===== src/rtl/kogge_sub16_pipe_if.sv =====
// kogge_sub16_pipe_if: operand/result valid-ready bus for the pipelined subtractor.
// master drives operands and consumer ready; slave is the subtractor side.
interface kogge_sub16_pipe_if #(
    parameter int WIDTH = 16
) ();
    logic             in_valid;
    logic             in_ready;
    logic [WIDTH-1:0] A;
    logic [WIDTH-1:0] B;
    logic             Bin;
    logic             out_valid;
    logic             out_ready;
    logic [WIDTH-1:0] D;
    logic             Bout;
    logic             Z;
    logic             N;
    logic             V;

    modport master (
        output in_valid, A, B, Bin, out_ready,
        input  in_ready, out_valid, D, Bout, Z, N, V
    );

    modport slave (
        input  in_valid, A, B, Bin, out_ready,
        output in_ready, out_valid, D, Bout, Z, N, V
    );
endinterface


===== src/rtl/kogge_sub16_pipe.sv =====
// kogge_sub16_pipe: two-stage Kogge-Stone subtract-with-borrow (A + ~B + ~Bin) with
// valid/ready flow control; prefix levels are split across the stage-1 register.
module kogge_sub16_pipe #(
    parameter int WIDTH     = 16,
    parameter int S1_LEVELS = 2
) (
    input logic               clk,
    input logic               rst,
    kogge_sub16_pipe_if.slave bus
);
    localparam int LEVELS = $clog2(WIDTH);

    logic             adv1, adv2;
    logic [WIDTH-1:0] g0, p0, g_fin, c, dif, unused_p;
    logic             s1_valid_d, s1_valid_q, s1_cin_d, s1_cin_q;
    logic             s1_am_d, s1_am_q, s1_bm_d, s1_bm_q;
    logic [WIDTH-1:0] s1_g_d, s1_g_q, s1_p_d, s1_p_q, s1_pv_d, s1_pv_q;
    logic             s2_valid_d, s2_valid_q, bout_d, bout_q, z_d, z_q, n_d, n_q, v_d, v_q;
    logic [WIDTH-1:0] d_d, d_q;

    assign g0 = bus.A & ~bus.B;
    assign p0 = bus.A ^ ~bus.B;

    for (genvar k = 0; k < LEVELS; k++) begin : g_lvl
        localparam int DIST = 2 ** k;
        logic [WIDTH-1:0] g_in, p_in, g_out, p_out;
        // the carry-in is folded into column 0, so its group propagate is zero
        if (k == 0) begin : g_src
            assign g_in = {g0[WIDTH-1:1], g0[0] | (p0[0] & ~bus.Bin)};
            assign p_in = {p0[WIDTH-1:1], 1'b0};
        end else if (k == S1_LEVELS) begin : g_src
            assign g_in = s1_g_q;
            assign p_in = s1_p_q;
        end else begin : g_src
            assign g_in = g_lvl[k-1].g_out;
            assign p_in = g_lvl[k-1].p_out;
        end
        for (genvar i = 0; i < WIDTH; i++) begin : g_col
            if (i < DIST) begin : g_pass
                assign g_out[i] = g_in[i];
                assign p_out[i] = p_in[i];
            end else if (i < 2 * DIST) begin : g_gray
                assign g_out[i] = g_in[i] | (p_in[i] & g_in[i-DIST]);
                assign p_out[i] = 1'b0;
            end else begin : g_black
                assign g_out[i] = g_in[i] | (p_in[i] & g_in[i-DIST]);
                assign p_out[i] = p_in[i] & p_in[i-DIST];
            end
        end
    end

    assign g_fin    = g_lvl[LEVELS-1].g_out;
    assign unused_p = g_lvl[LEVELS-1].p_out;
    assign c        = {g_fin[WIDTH-2:0], s1_cin_q};
    assign dif      = s1_pv_q ^ c;

    always_comb begin
        adv2       = ~s2_valid_q | bus.out_ready;
        adv1       = ~s1_valid_q | adv2;
        s1_valid_d = adv1 ? bus.in_valid : s1_valid_q;
        s1_g_d     = adv1 ? g_lvl[S1_LEVELS-1].g_out : s1_g_q;
        s1_p_d     = adv1 ? g_lvl[S1_LEVELS-1].p_out : s1_p_q;
        s1_pv_d    = adv1 ? p0 : s1_pv_q;
        s1_cin_d   = adv1 ? ~bus.Bin : s1_cin_q;
        s1_am_d    = adv1 ? bus.A[WIDTH-1] : s1_am_q;
        s1_bm_d    = adv1 ? bus.B[WIDTH-1] : s1_bm_q;
        s2_valid_d = adv2 ? s1_valid_q : s2_valid_q;
        d_d        = adv2 ? dif : d_q;
        bout_d     = adv2 ? ~g_fin[WIDTH-1] : bout_q;
        z_d        = adv2 ? ~|dif : z_q;
        n_d        = adv2 ? dif[WIDTH-1] : n_q;
        v_d        = adv2 ? (s1_am_q ^ s1_bm_q) & (dif[WIDTH-1] ^ s1_am_q) : v_q;
    end

    always_ff @(posedge clk or posedge rst) begin
        if (rst) begin
            s1_valid_q <= 1'b0;
            s1_g_q     <= '0;
            s1_p_q     <= '0;
            s1_pv_q    <= '0;
            s1_cin_q   <= 1'b0;
            s1_am_q    <= 1'b0;
            s1_bm_q    <= 1'b0;
            s2_valid_q <= 1'b0;
            d_q        <= '0;
            bout_q     <= 1'b0;
            z_q        <= 1'b0;
            n_q        <= 1'b0;
            v_q        <= 1'b0;
        end else begin
            s1_valid_q <= s1_valid_d;
            s1_g_q     <= s1_g_d;
            s1_p_q     <= s1_p_d;
            s1_pv_q    <= s1_pv_d;
            s1_cin_q   <= s1_cin_d;
            s1_am_q    <= s1_am_d;
            s1_bm_q    <= s1_bm_d;
            s2_valid_q <= s2_valid_d;
            d_q        <= d_d;
            bout_q     <= bout_d;
            z_q        <= z_d;
            n_q        <= n_d;
            v_q        <= v_d;
        end
    end

    assign bus.in_ready  = adv1;
    assign bus.out_valid = s2_valid_q;
    assign bus.D         = d_q;
    assign bus.Bout      = bout_q;
    assign bus.Z         = z_q;
    assign bus.N         = n_q;
    assign bus.V         = v_q;
endmodule


===== src/flat_wrapper.sv =====
// flat-port wrapper written by rule: the top's interface ports become plain ports
module kogge_sub16_pipe_flat 
#(
    parameter int WIDTH     = 16,
    parameter int S1_LEVELS = 2
)
  (clk, rst, bus_in_valid, bus_A, bus_B, bus_Bin, bus_out_ready, bus_in_ready, bus_out_valid, bus_D, bus_Bout, bus_Z, bus_N, bus_V);
  kogge_sub16_pipe_if #(.WIDTH(WIDTH)) bus_i ();
  input logic clk;
  input logic rst;
  input wire logic [$bits(bus_i.in_valid)-1:0] bus_in_valid;
  input wire logic [$bits(bus_i.A)-1:0] bus_A;
  input wire logic [$bits(bus_i.B)-1:0] bus_B;
  input wire logic [$bits(bus_i.Bin)-1:0] bus_Bin;
  input wire logic [$bits(bus_i.out_ready)-1:0] bus_out_ready;
  output wire logic [$bits(bus_i.in_ready)-1:0] bus_in_ready;
  output wire logic [$bits(bus_i.out_valid)-1:0] bus_out_valid;
  output wire logic [$bits(bus_i.D)-1:0] bus_D;
  output wire logic [$bits(bus_i.Bout)-1:0] bus_Bout;
  output wire logic [$bits(bus_i.Z)-1:0] bus_Z;
  output wire logic [$bits(bus_i.N)-1:0] bus_N;
  output wire logic [$bits(bus_i.V)-1:0] bus_V;
  assign bus_i.in_valid = bus_in_valid;
  assign bus_i.A = bus_A;
  assign bus_i.B = bus_B;
  assign bus_i.Bin = bus_Bin;
  assign bus_i.out_ready = bus_out_ready;
  assign bus_in_ready = bus_i.in_ready;
  assign bus_out_valid = bus_i.out_valid;
  assign bus_D = bus_i.D;
  assign bus_Bout = bus_i.Bout;
  assign bus_Z = bus_i.Z;
  assign bus_N = bus_i.N;
  assign bus_V = bus_i.V;
  kogge_sub16_pipe #(.WIDTH(WIDTH), .S1_LEVELS(S1_LEVELS)) u_core (.clk(clk), .rst(rst), .bus(bus_i));
endmodule

===== config.mk =====
export PLATFORM = asap7
export DESIGN_NAME = kogge_sub16_pipe_flat
export DESIGN_NICKNAME = d
export VERILOG_FILES = /design/src/rtl/kogge_sub16_pipe_if.sv /design/src/rtl/kogge_sub16_pipe.sv /design/src/flat_wrapper.sv
export SDC_FILE = /design/constraint.sdc
export NUM_CORES = 1
export LEC_CHECK = 0
export BUFFER_PORTS_ARGS = -buffer_cell BUFx2_ASAP7_75t_R
export CORE_ASPECT_RATIO = 0.75
export CORE_MARGIN = 0.75
export CORE_UTILIZATION = 52
export CORNER = BC
export CTS_CLUSTER_DIAMETER = 8
export DETAILED_ROUTE_END_ITERATION = 8
export GPL_ROUTABILITY_DRIVEN = 0
export GPL_TIMING_DRIVEN = 0
export MAX_ROUTING_LAYER = M5
export PLACE_DENSITY = 0.75
export REMOVE_ABC_BUFFERS = 1
export SLEW_MARGIN = 20
export SYNTH_ARGS = -nofsm -noshare
export SYNTH_HDL_FRONTEND = slang
export SYNTH_SLANG_ARGS = --single-unit

===== constraint.sdc =====
# times in ps, capacitances in fF
create_clock -name clk -period 400 [get_ports clk]
set_input_delay 60 -clock clk [delete_from_list [all_inputs] [get_ports clk]]
set_output_delay 60 -clock clk [all_outputs]
set_load 2 [all_outputs]

==> results of run 1 <==
## cells in the mapped netlist (all sizes together), types with 14 or more instances
cell type and count:
AOI21 18, AO21 35, NOR2 19, MAJ 18, OR2 15, NAND2 25
BUF 14, OA21 21, XNOR2 21, DFFASRHQN 68, AND2 15, INV 57
## metal layers
metal  global-route usage, %  up-vias  wire [um]
M3                      16.2      218        442
M1                         -     1472          -
M2                      22.0     2093        388
M5                      2.72        0         33
M6                         -        0          0
M4                      2.55       38        105
M7                         -        -          0
## worst register-to-register path: cells and delay by family, from the launching register on
family / cells / stage delay (ps)
AO/OA/AOI/OAI: 2 / 102
buffers and inverters: 1 / 68
flip-flops: 1 / 49
AND/OR/NAND/NOR: 2 / 107
## how the worst max path moves through the flow
stage / from / endpoint / slack [ps] / cells past startpoint
3_5_place_dp: bus_out_ready / bus_in_ready / 42 / 5
5_1_grt: u_core.bus.out_valid / bus_in_ready / 3 / 4
3_3_place_gp: bus_out_ready / bus_in_ready / 42 / 5
4_1_cts: u_core.bus.out_valid / bus_in_ready / 15 / 4
6_report: u_core.bus.out_valid / bus_in_ready / 6 / 4
2_1_floorplan: bus_out_ready / u_core.g_lvl[2].g_in[10] / 105 / 5
## what timing repair did
item / CTS / global route
endpoints found under the setup margin: 0 / 1
setup buffers: 0 / 0
resized for setup: 0 / 1
## registers in the layout, indices dropped and copies added (netlist names)
name                  cells
u_core.bus.Bout           1
u_core.g_lvl.g_in        16
u_core.s1_pv_q           16
u_core.bus.D             16
u_core.s1_cin_q           1
u_core.s1_am_q            1
u_core.s1_valid_q         1
u_core.s1_bm_q            1
u_core.g_lvl.p_in        12
u_core.bus.V              1
u_core.bus.out_valid      1
u_core.bus.Z              1
## report_power, final
part	internal, mW	total [mW]	switching [mW]
Sequential	0.261	0.292	0.0308
Clock	0.0889	0.186	0.0968
Combinational	0.126	0.250	0.123
Total	0.477	0.727	0.251
## final cells by class
type                    instances  share of cell area, %
clock inverters                 5                  0.606
multi-input cells             253                   40.8
inverters                      57                   3.79
tie cells                      68                   4.42
well taps                      66                   2.86
flip-flops and latches         68                   38.3
clock buffers                  11                   1.97
repair buffers                 60                   7.23
## cell families after synthesis
kind of cell / Yosys count / share of synthesized area, %
AND/OR/NAND/NOR: 107 / 17.5
AO/OA/AOI/OAI: 102 / 19.4
other: 1 / 0.0768
buffers and inverters: 71 / 6.35
flip-flops: 68 / 45.3
adder cells (fa/ha/maj): 18 / 4.15
XOR/XNOR: 26 / 7.32
==> impl_metrics.yaml, run 1 <==
critical_path:
  crit_slowest_cell: "INVx4"
  cp-start-kind: "register"
  crit_chain: "OR2x2, NOR2x2, INVx4, BUFx2"
  crit_family: "simple AND/OR/NAND/NOR gates"
  cpPeakStageDelay_ps: 62
  cp-end-kind: "output port"
  reg2reg_to: "u_core.g_lvl[2].g_in[15]"
  worstPathMaxFanout: 62
  cp.arrival_ps: 334
  path_buf_inv: 2
  critical_path_class: "register to output port"
  required_ps: 340
  r2r_cells: 5
  r2r-start: "u_core.bus.out_valid"
  reg2reg_slack_ps: 61
die:
  pin_count: 59
  start_util_pct: 53.1
  core.rowCount: 33
  design.die.area_um2: 143
  die_h_um: 10.6
  core_area_um2: 107
  die_w_um: 13.6
cells_and_area:
  fin_nets: 554
  design_area_um2: 67.3
  final-seq-area_um2: 25.8
  multi_input_area_um2: 27.5
  fin_cells: 588
  drive_gt1_share_pct: 36.8
  fill_cells: 588
  layout_common_cells: "68 x DFFASRHQNx1, 68 x TIEHIx1, 58 x BUFx2"
  diodes: 0
  area_growth_pct: 18.3
  finish.utilization_pct: 62.8
yosys:
  ys_top_cells_by_area: "DFFASRHQNx1 45%, XNOR2x2 5.9%, AO21x1 5.4%, INVx1 4.3%, MAJx2 4.1%"
  synth_top_area_share_pct: 45.3
  ys.flop_type: "DFFASRHQNx1"
  synth-seq-cells: 68
  synth_warnings: 1
  synth_cells: 393
  synth_area_um2: 56.9
  yosysTopAreaCell: "DFFASRHQNx1"
  synth_area_per_cell_um2: 0.145
  yosysSeqAreaShare_pct: 45.3
  synth_cell_types: 33
  async_reset_ff_share_pct: 100
clock_tree:
  hold_buffers: 0
  tritoncts: "done"
  cts_buffers: 9
  h-tree-depth: 3
  path_clk_slew_ps: 18
  clk_latency_ps: 47
  clock_path_buffers: 2
  root_buffer: "BUFx4"
  clock-sinks: 68
timing:
  max_slew_margin_pct: 53.3
  drv_slew: 0
  rsz0062_at_grt: "no"
  fin_worst_skew_ps: 2.98
  worst_slack_ps: 5.58
  tns_ps: 0
  min_period_over_period_pct: 98.6
  holdWs_ps: 20.7
  worst_slew_pin_slew_ps: 149
  hold_violations: 0
  fmax_ghz: 2.54
  finalCriticalPeriod_ps: 394
  setup_violations: 0
drt:
  via_per_inst: 6.50
  routedWlPerCell_um: 1.65
  vias: 3821
  wl_um: 970
  drc: 0
  drt_iter0_markers: 90
  postRouteAntennaNets: 0
  first_pass_iters: 3
worst_hold_path:
  holdCritPathClass: "input pin to async pin"
power_and_ir_drop:
  peakVddDrop_mv: 3.02
  power_density_nw_per_um2: 10800
  finalPower_uw: 727
  p_leak_nw: 33.7
job:
  cap_violations: 0
placement:
  place_area_um2: 65.6
  hpwlAfterDp_um: 749
  dp_slack_ps: 41.6
  dp_cells: 572
  port_buffers: 58
global_routing:
  grt-ovfl-total: 0
  grt_pass1_wl_um: 1600
  grtUsageTotal_pct: 11.5
  grt_pass1_vias: 3575
  grt_max_degree: 63
run_status:
  status: "finished, final reports clean"
No activity file was read; power rests on OpenSTA's default activity.
==> inputs of run 2 (changes only) <==
BUFFER_PORTS_ARGS = not set   (was -buffer_cell BUFx2_ASAP7_75t_R)
DONT_BUFFER_PORTS = 1   (was not set)
PLACE_DENSITY = 0.7   (was 0.75)
SETUP_SLACK_MARGIN = 10.0   (was not set)
==> run 2 against run 1 <==
  * Final cell count shrank 9.9%
  * Power down 4.6%
  * Clock power hardly changed
  * Register-to-register slack worse by 26 ps
  * Final area decreased by 6.3%
  * Count of clock-buffer cells in the layout unchanged
  * Sequential cell count stayed put
  * Maximum frequency grew 7.9%
  * Via count shrank 7.5%
  * Sequential power about the same
  * Critical path type is now register to register
  * Critical endpoint is now u_core.g_lvl[2].g_in[5]
  * Largest power group unchanged
==> impl_metrics.yaml, run 2 (synthesis results as in run 1) <==
run_status:
  status: "finished, final reports clean"
critical_path:
  required_ps: 432
  critical_path_class: "register to register"
  cp-start-kind: "register"
  worstPathMaxFanout: 62
  cp-end-kind: "register"
  cp.arrival_ps: 397
power_and_ir_drop:
  power_density_nw_per_um2: 11000
  p_leak_nw: 31.0
  peakVddDrop_mv: 2.60
timing:
  worst_slew_pin_slew_ps: 189
  setup_violations: 0
  fmax_ghz: 2.74
  fin_worst_skew_ps: 2.39
  worst_slack_ps: 34.5
  max_slew_margin_pct: 40.9
  hold_violations: 0
  rsz0062_at_grt: "no"
  drv_slew: 0
  min_period_over_period_pct: 91.4
  tns_ps: 0
  finalCriticalPeriod_ps: 365
drt:
  wl_m2_um: 396
  drt_iter0_markers: 75
  drc: 0
  postRouteAntennaNets: 0
  routedWlPerCell_um: 1.78
  wl_m4_um: 89
  wl_um: 944
  first_pass_iters: 3
  wl_m3_um: 419
  via_per_inst: 6.67
  vias: 3535
  maxUsedRoutingLayer: "M5"
cells_and_area:
  diodes: 0
  fin_nets: 496
  drive_gt1_share_pct: 28.9
  area_growth_pct: 10.8
  layout_common_cells: "68 x DFFASRHQNx1, 68 x TIEHIx1, 55 x INVx1"
  finish.utilization_pct: 58.8
global_routing:
  grt_max_degree: 63
  grt_pass1_vias: 3249
  grtUsageTotal_pct: 11.1
  grt-ovfl-total: 0
  grt_pass1_wl_um: 1530
die:
  pin_count: 59
  die_h_um: 10.6
  core.rowCount: 33
  core_area_um2: 107
  die_w_um: 13.6
  design.die.area_um2: 143
  start_util_pct: 53.1
clock_tree:
  postCtsSetupRepairBufs: 0
  clock-sinks: 68
  clk_latency_ps: 46
  ctsResizeCount: 0
  hold_buffers: 0
  h-tree-depth: 3
  clock_path_buffers: 2
  path_clk_slew_ps: 17
  cts_buffers: 9
  tritoncts: "done"
  root_buffer: "BUFx4"
placement:
  port_buffers: 0
  hpwlAfterDp_um: 733
  dp_slack_ps: 59.8
job:
  cap_violations: 0
worst_hold_path:
  holdCritPathClass: "input pin to async pin"
-- run 2: cell count changes in the layout (fill, tap and decap cells not counted), sizes merged --
| cell | change |
|---|---|
| BUF | -58 |
-- run 2: worst paths after layout --
| kind | start | endpoint | slack [ps] | depth (start not counted) |
|---|---|---|---|---|
| setup / recovery | u_core.bus.out_valid | u_core.g_lvl[2].g_in[5] | 35 | 5 |
| hold / removal | rst | u_core.bus.D[9] | 8 | 1 |
| setup reg to reg | u_core.bus.out_valid | u_core.g_lvl[2].g_in[5] | 35 | 5 |
| hold reg to reg | u_core.g_lvl[2].g_in[15] | u_core.g_lvl[2].g_in[15] | 39 | 1 |
| max in group asynchronous | rst | u_core.g_lvl[2].g_in[1] | 319 | 3 |
| min in group clk | bus_A[15] | u_core.s1_am_q | 13 | 1 |
-- run 2: where the power goes --
group | total (mW) | internal, mW | switching, mW
registers | 0.292 | 0.261 | 0.0305
clock network | 0.184 | 0.0889 | 0.0956
logic | 0.218 | 0.105 | 0.112
-- run 2: stage by stage --
stage                     total power, mW  hold WS [ps]  cell area (um2)  cells
after floorplan                     0.491          36.6             58.8    446
after global placement              0.511          37.8             60.7    512
after detailed placement            0.515          38.6             61.4    514
after CTS                           0.696          7.59             63.1    530
after global routing                0.716          5.76             63.1    530
final                               0.694          7.79             63.1    530
-- run 2: critical path: stages, from the launching register on --
cell and delay (ps):
DFFASRHQNx1 49, OR2x2 43, NOR2x2 60, INVx3 64, OA211x2 71, AOI21x1 11
-- run 2: layer usage --
metal  vias to the layer above  global-route usage (%)
M2                        1946                    21.7
M3                         190                    15.0
M4                          43                    2.78
M5                           0                    2.54
M7                           -                       -
M1                        1356                       -
M6                           0                       -
-- run 2: final cells by class --
type                    count  area (um2)
clock buffers              11        1.33
clock inverters             5       0.408
fillers                   601        44.2
inverters                  57        2.54
multi-input cells         253        27.5
flip-flops and latches     68        25.8
well taps                  66        1.92
tie cells                  68        2.97
repair buffers              2       0.642
==> inputs of run 3 (changes only) <==
CORE_ASPECT_RATIO = 0.8   (was 0.75)
==> run 3 against run 2 <==
  * Non-clock buffer count is the same
  * Power grew 2.7%
  * Global-route usage grew 0.13 points
  * Clock skew grew 0.20 ps
  * Utilization grew 0.34 points
  * Highest routed layer unchanged
  * Setup slack lost 0.31 ps
  * Sequential cell count is the same
  * Final cell count is the same
  * Sequential share of layout area shrank 0.15 points
  * Combinational power is essentially flat
  * Count of clock-buffer cells in the layout grew 3
==> impl_metrics.yaml, run 3 (synthesis results as in run 1) <==
run_status:
  status: "finished, final reports clean"
cells_and_area:
  fin_cells: 530
  diodes: 0
  fill_cells: 569
  drive_gt1_share_pct: 28.6
  fin_nets: 496
  layout_common_cells: "68 x DFFASRHQNx1, 68 x TIEHIx1, 55 x INVx1"
  finish.utilization_pct: 59.1
  design_area_um2: 63.3
  area_growth_pct: 11.2
power_and_ir_drop:
  finalPower_uw: 713
  power_density_nw_per_um2: 11300
  p_leak_nw: 31.3
  peakVddDrop_mv: 2.76
timing:
  hold_violations: 0
  setup_violations: 0
  tns_ps: 0
  finalCriticalPeriod_ps: 366
  rsz0062_at_grt: "no"
  worst_slew_pin_slew_ps: 170
  drv_slew: 0
  fmax_ghz: 2.73
  fin_worst_skew_ps: 2.59
  max_slew_margin_pct: 46.8
  min_period_over_period_pct: 91.4
die:
  design.die.area_um2: 143
  pin_count: 59
  core.rowCount: 34
  core_area_um2: 107
  die_w_um: 13.2
  start_util_pct: 53.2
  die_h_um: 10.9
clock_tree:
  hold_buffers: 0
  clock_path_buffers: 2
  h-tree-depth: 3
  tritoncts: "done"
  path_clk_slew_ps: 16
  postCtsSetupRepairBufs: 0
  clock-sinks: 68
  root_buffer: "BUFx4"
  clk_latency_ps: 46
  cts_buffers: 9
  ctsResizeCount: 0
placement:
  place_area_um2: 61.4
  hpwlAfterDp_um: 731
  port_buffers: 0
  dp_cells: 516
drt:
  drc: 0
  wl_um: 952
  drt_iter0_markers: 55
  vias: 3551
  routedWlPerCell_um: 1.80
  postRouteAntennaNets: 0
  via_per_inst: 6.70
  first_pass_iters: 4
critical_path:
  critical_path_class: "register to output port"
  cp.arrival_ps: 306
  worstPathMaxFanout: 62
  required_ps: 340
  cp-start-kind: "register"
  cp-end-kind: "output port"
global_routing:
  grt-ovfl-total: 0
  grtUsageTotal_pct: 11.2
  grt_pass1_wl_um: 1590
  grt_pass1_vias: 3377
  grt_max_degree: 63
job:
  cap_violations: 0
worst_hold_path:
  holdCritPathClass: "input pin to async pin"
==> run 3: cell count changes in the layout (fill, tap and decap cells not counted), sizes merged <==
cell	before	now
INV	62	57
BUF	13	16
==> run 3: through the flow <==
stage | hold slack, ps | setup WS [ps]
after floorplan | 36.6 | 105
after global placement | 37.7 | 59.7
after detailed placement | 38.3 | 58.1
after CTS | 8.54 | 40.8
after global routing | 7.04 | 17.3
final | 8.82 | 34.2
==> run 3: final cells by class <==
cell class | count | area (um2) | area share, %
Clock buffer | 14 | 1.91 | 3.02
Inverter | 57 | 2.54 | 4.01
Multi-Input combinational cell | 253 | 27.5 | 43.4
Sequential cell | 68 | 25.8 | 40.7
Tap cell | 68 | 1.98 | 3.13
Tie cell | 68 | 2.97 | 4.70
Timing Repair Buffer | 2 | 0.642 | 1.01
==> run 3: final timing paths <==
| check | startpoint | to | slack [ps] | cells after the start |
|---|---|---|---|---|
| setup / recovery | u_core.bus.out_valid | bus_in_ready | 34 | 3 |
| hold / removal | rst | u_core.bus.D[11] | 9 | 1 |
| setup reg to reg | u_core.bus.out_valid | u_core.g_lvl[2].g_in[5] | 48 | 5 |
| hold reg to reg | u_core.g_lvl[2].p_in[13] | u_core.g_lvl[2].p_in[13] | 39 | 1 |
| max in group asynchronous | rst | u_core.g_lvl[2].p_in[5] | 316 | 3 |
| min in group clk | bus_B[15] | u_core.s1_bm_q | 15 | 1 |
==> run 3: critical path, stage by stage (launching register included) <==
cell and delay (ps):
DFFASRHQNx1 48, OR2x2 43, NOR2x2 56, INVx3 81
==> run 3: report_power, final <==
| group | switching (mW) | internal [mW] |
|---|---|---|
| clock | 0.0832 | 0.120 |
| combinational | 0.112 | 0.105 |
| sequential | 0.0304 | 0.262 |
| total | 0.226 | 0.487 |
==> run 3: per-layer routing <==
layer / vias to the layer above / wire length [um] / part of all wire (%) / track usage, %
M7: - / 0 / 0 / -
M6: 0 / 0 / 0 / -
M5: 0 / 35 / 3.7 / 2.39
M4: 36 / 100 / 11 / 3.33
M3: 180 / 423 / 44 / 15.6
M2: 1981 / 392 / 41 / 21.1
M1: 1354 / - / - / -
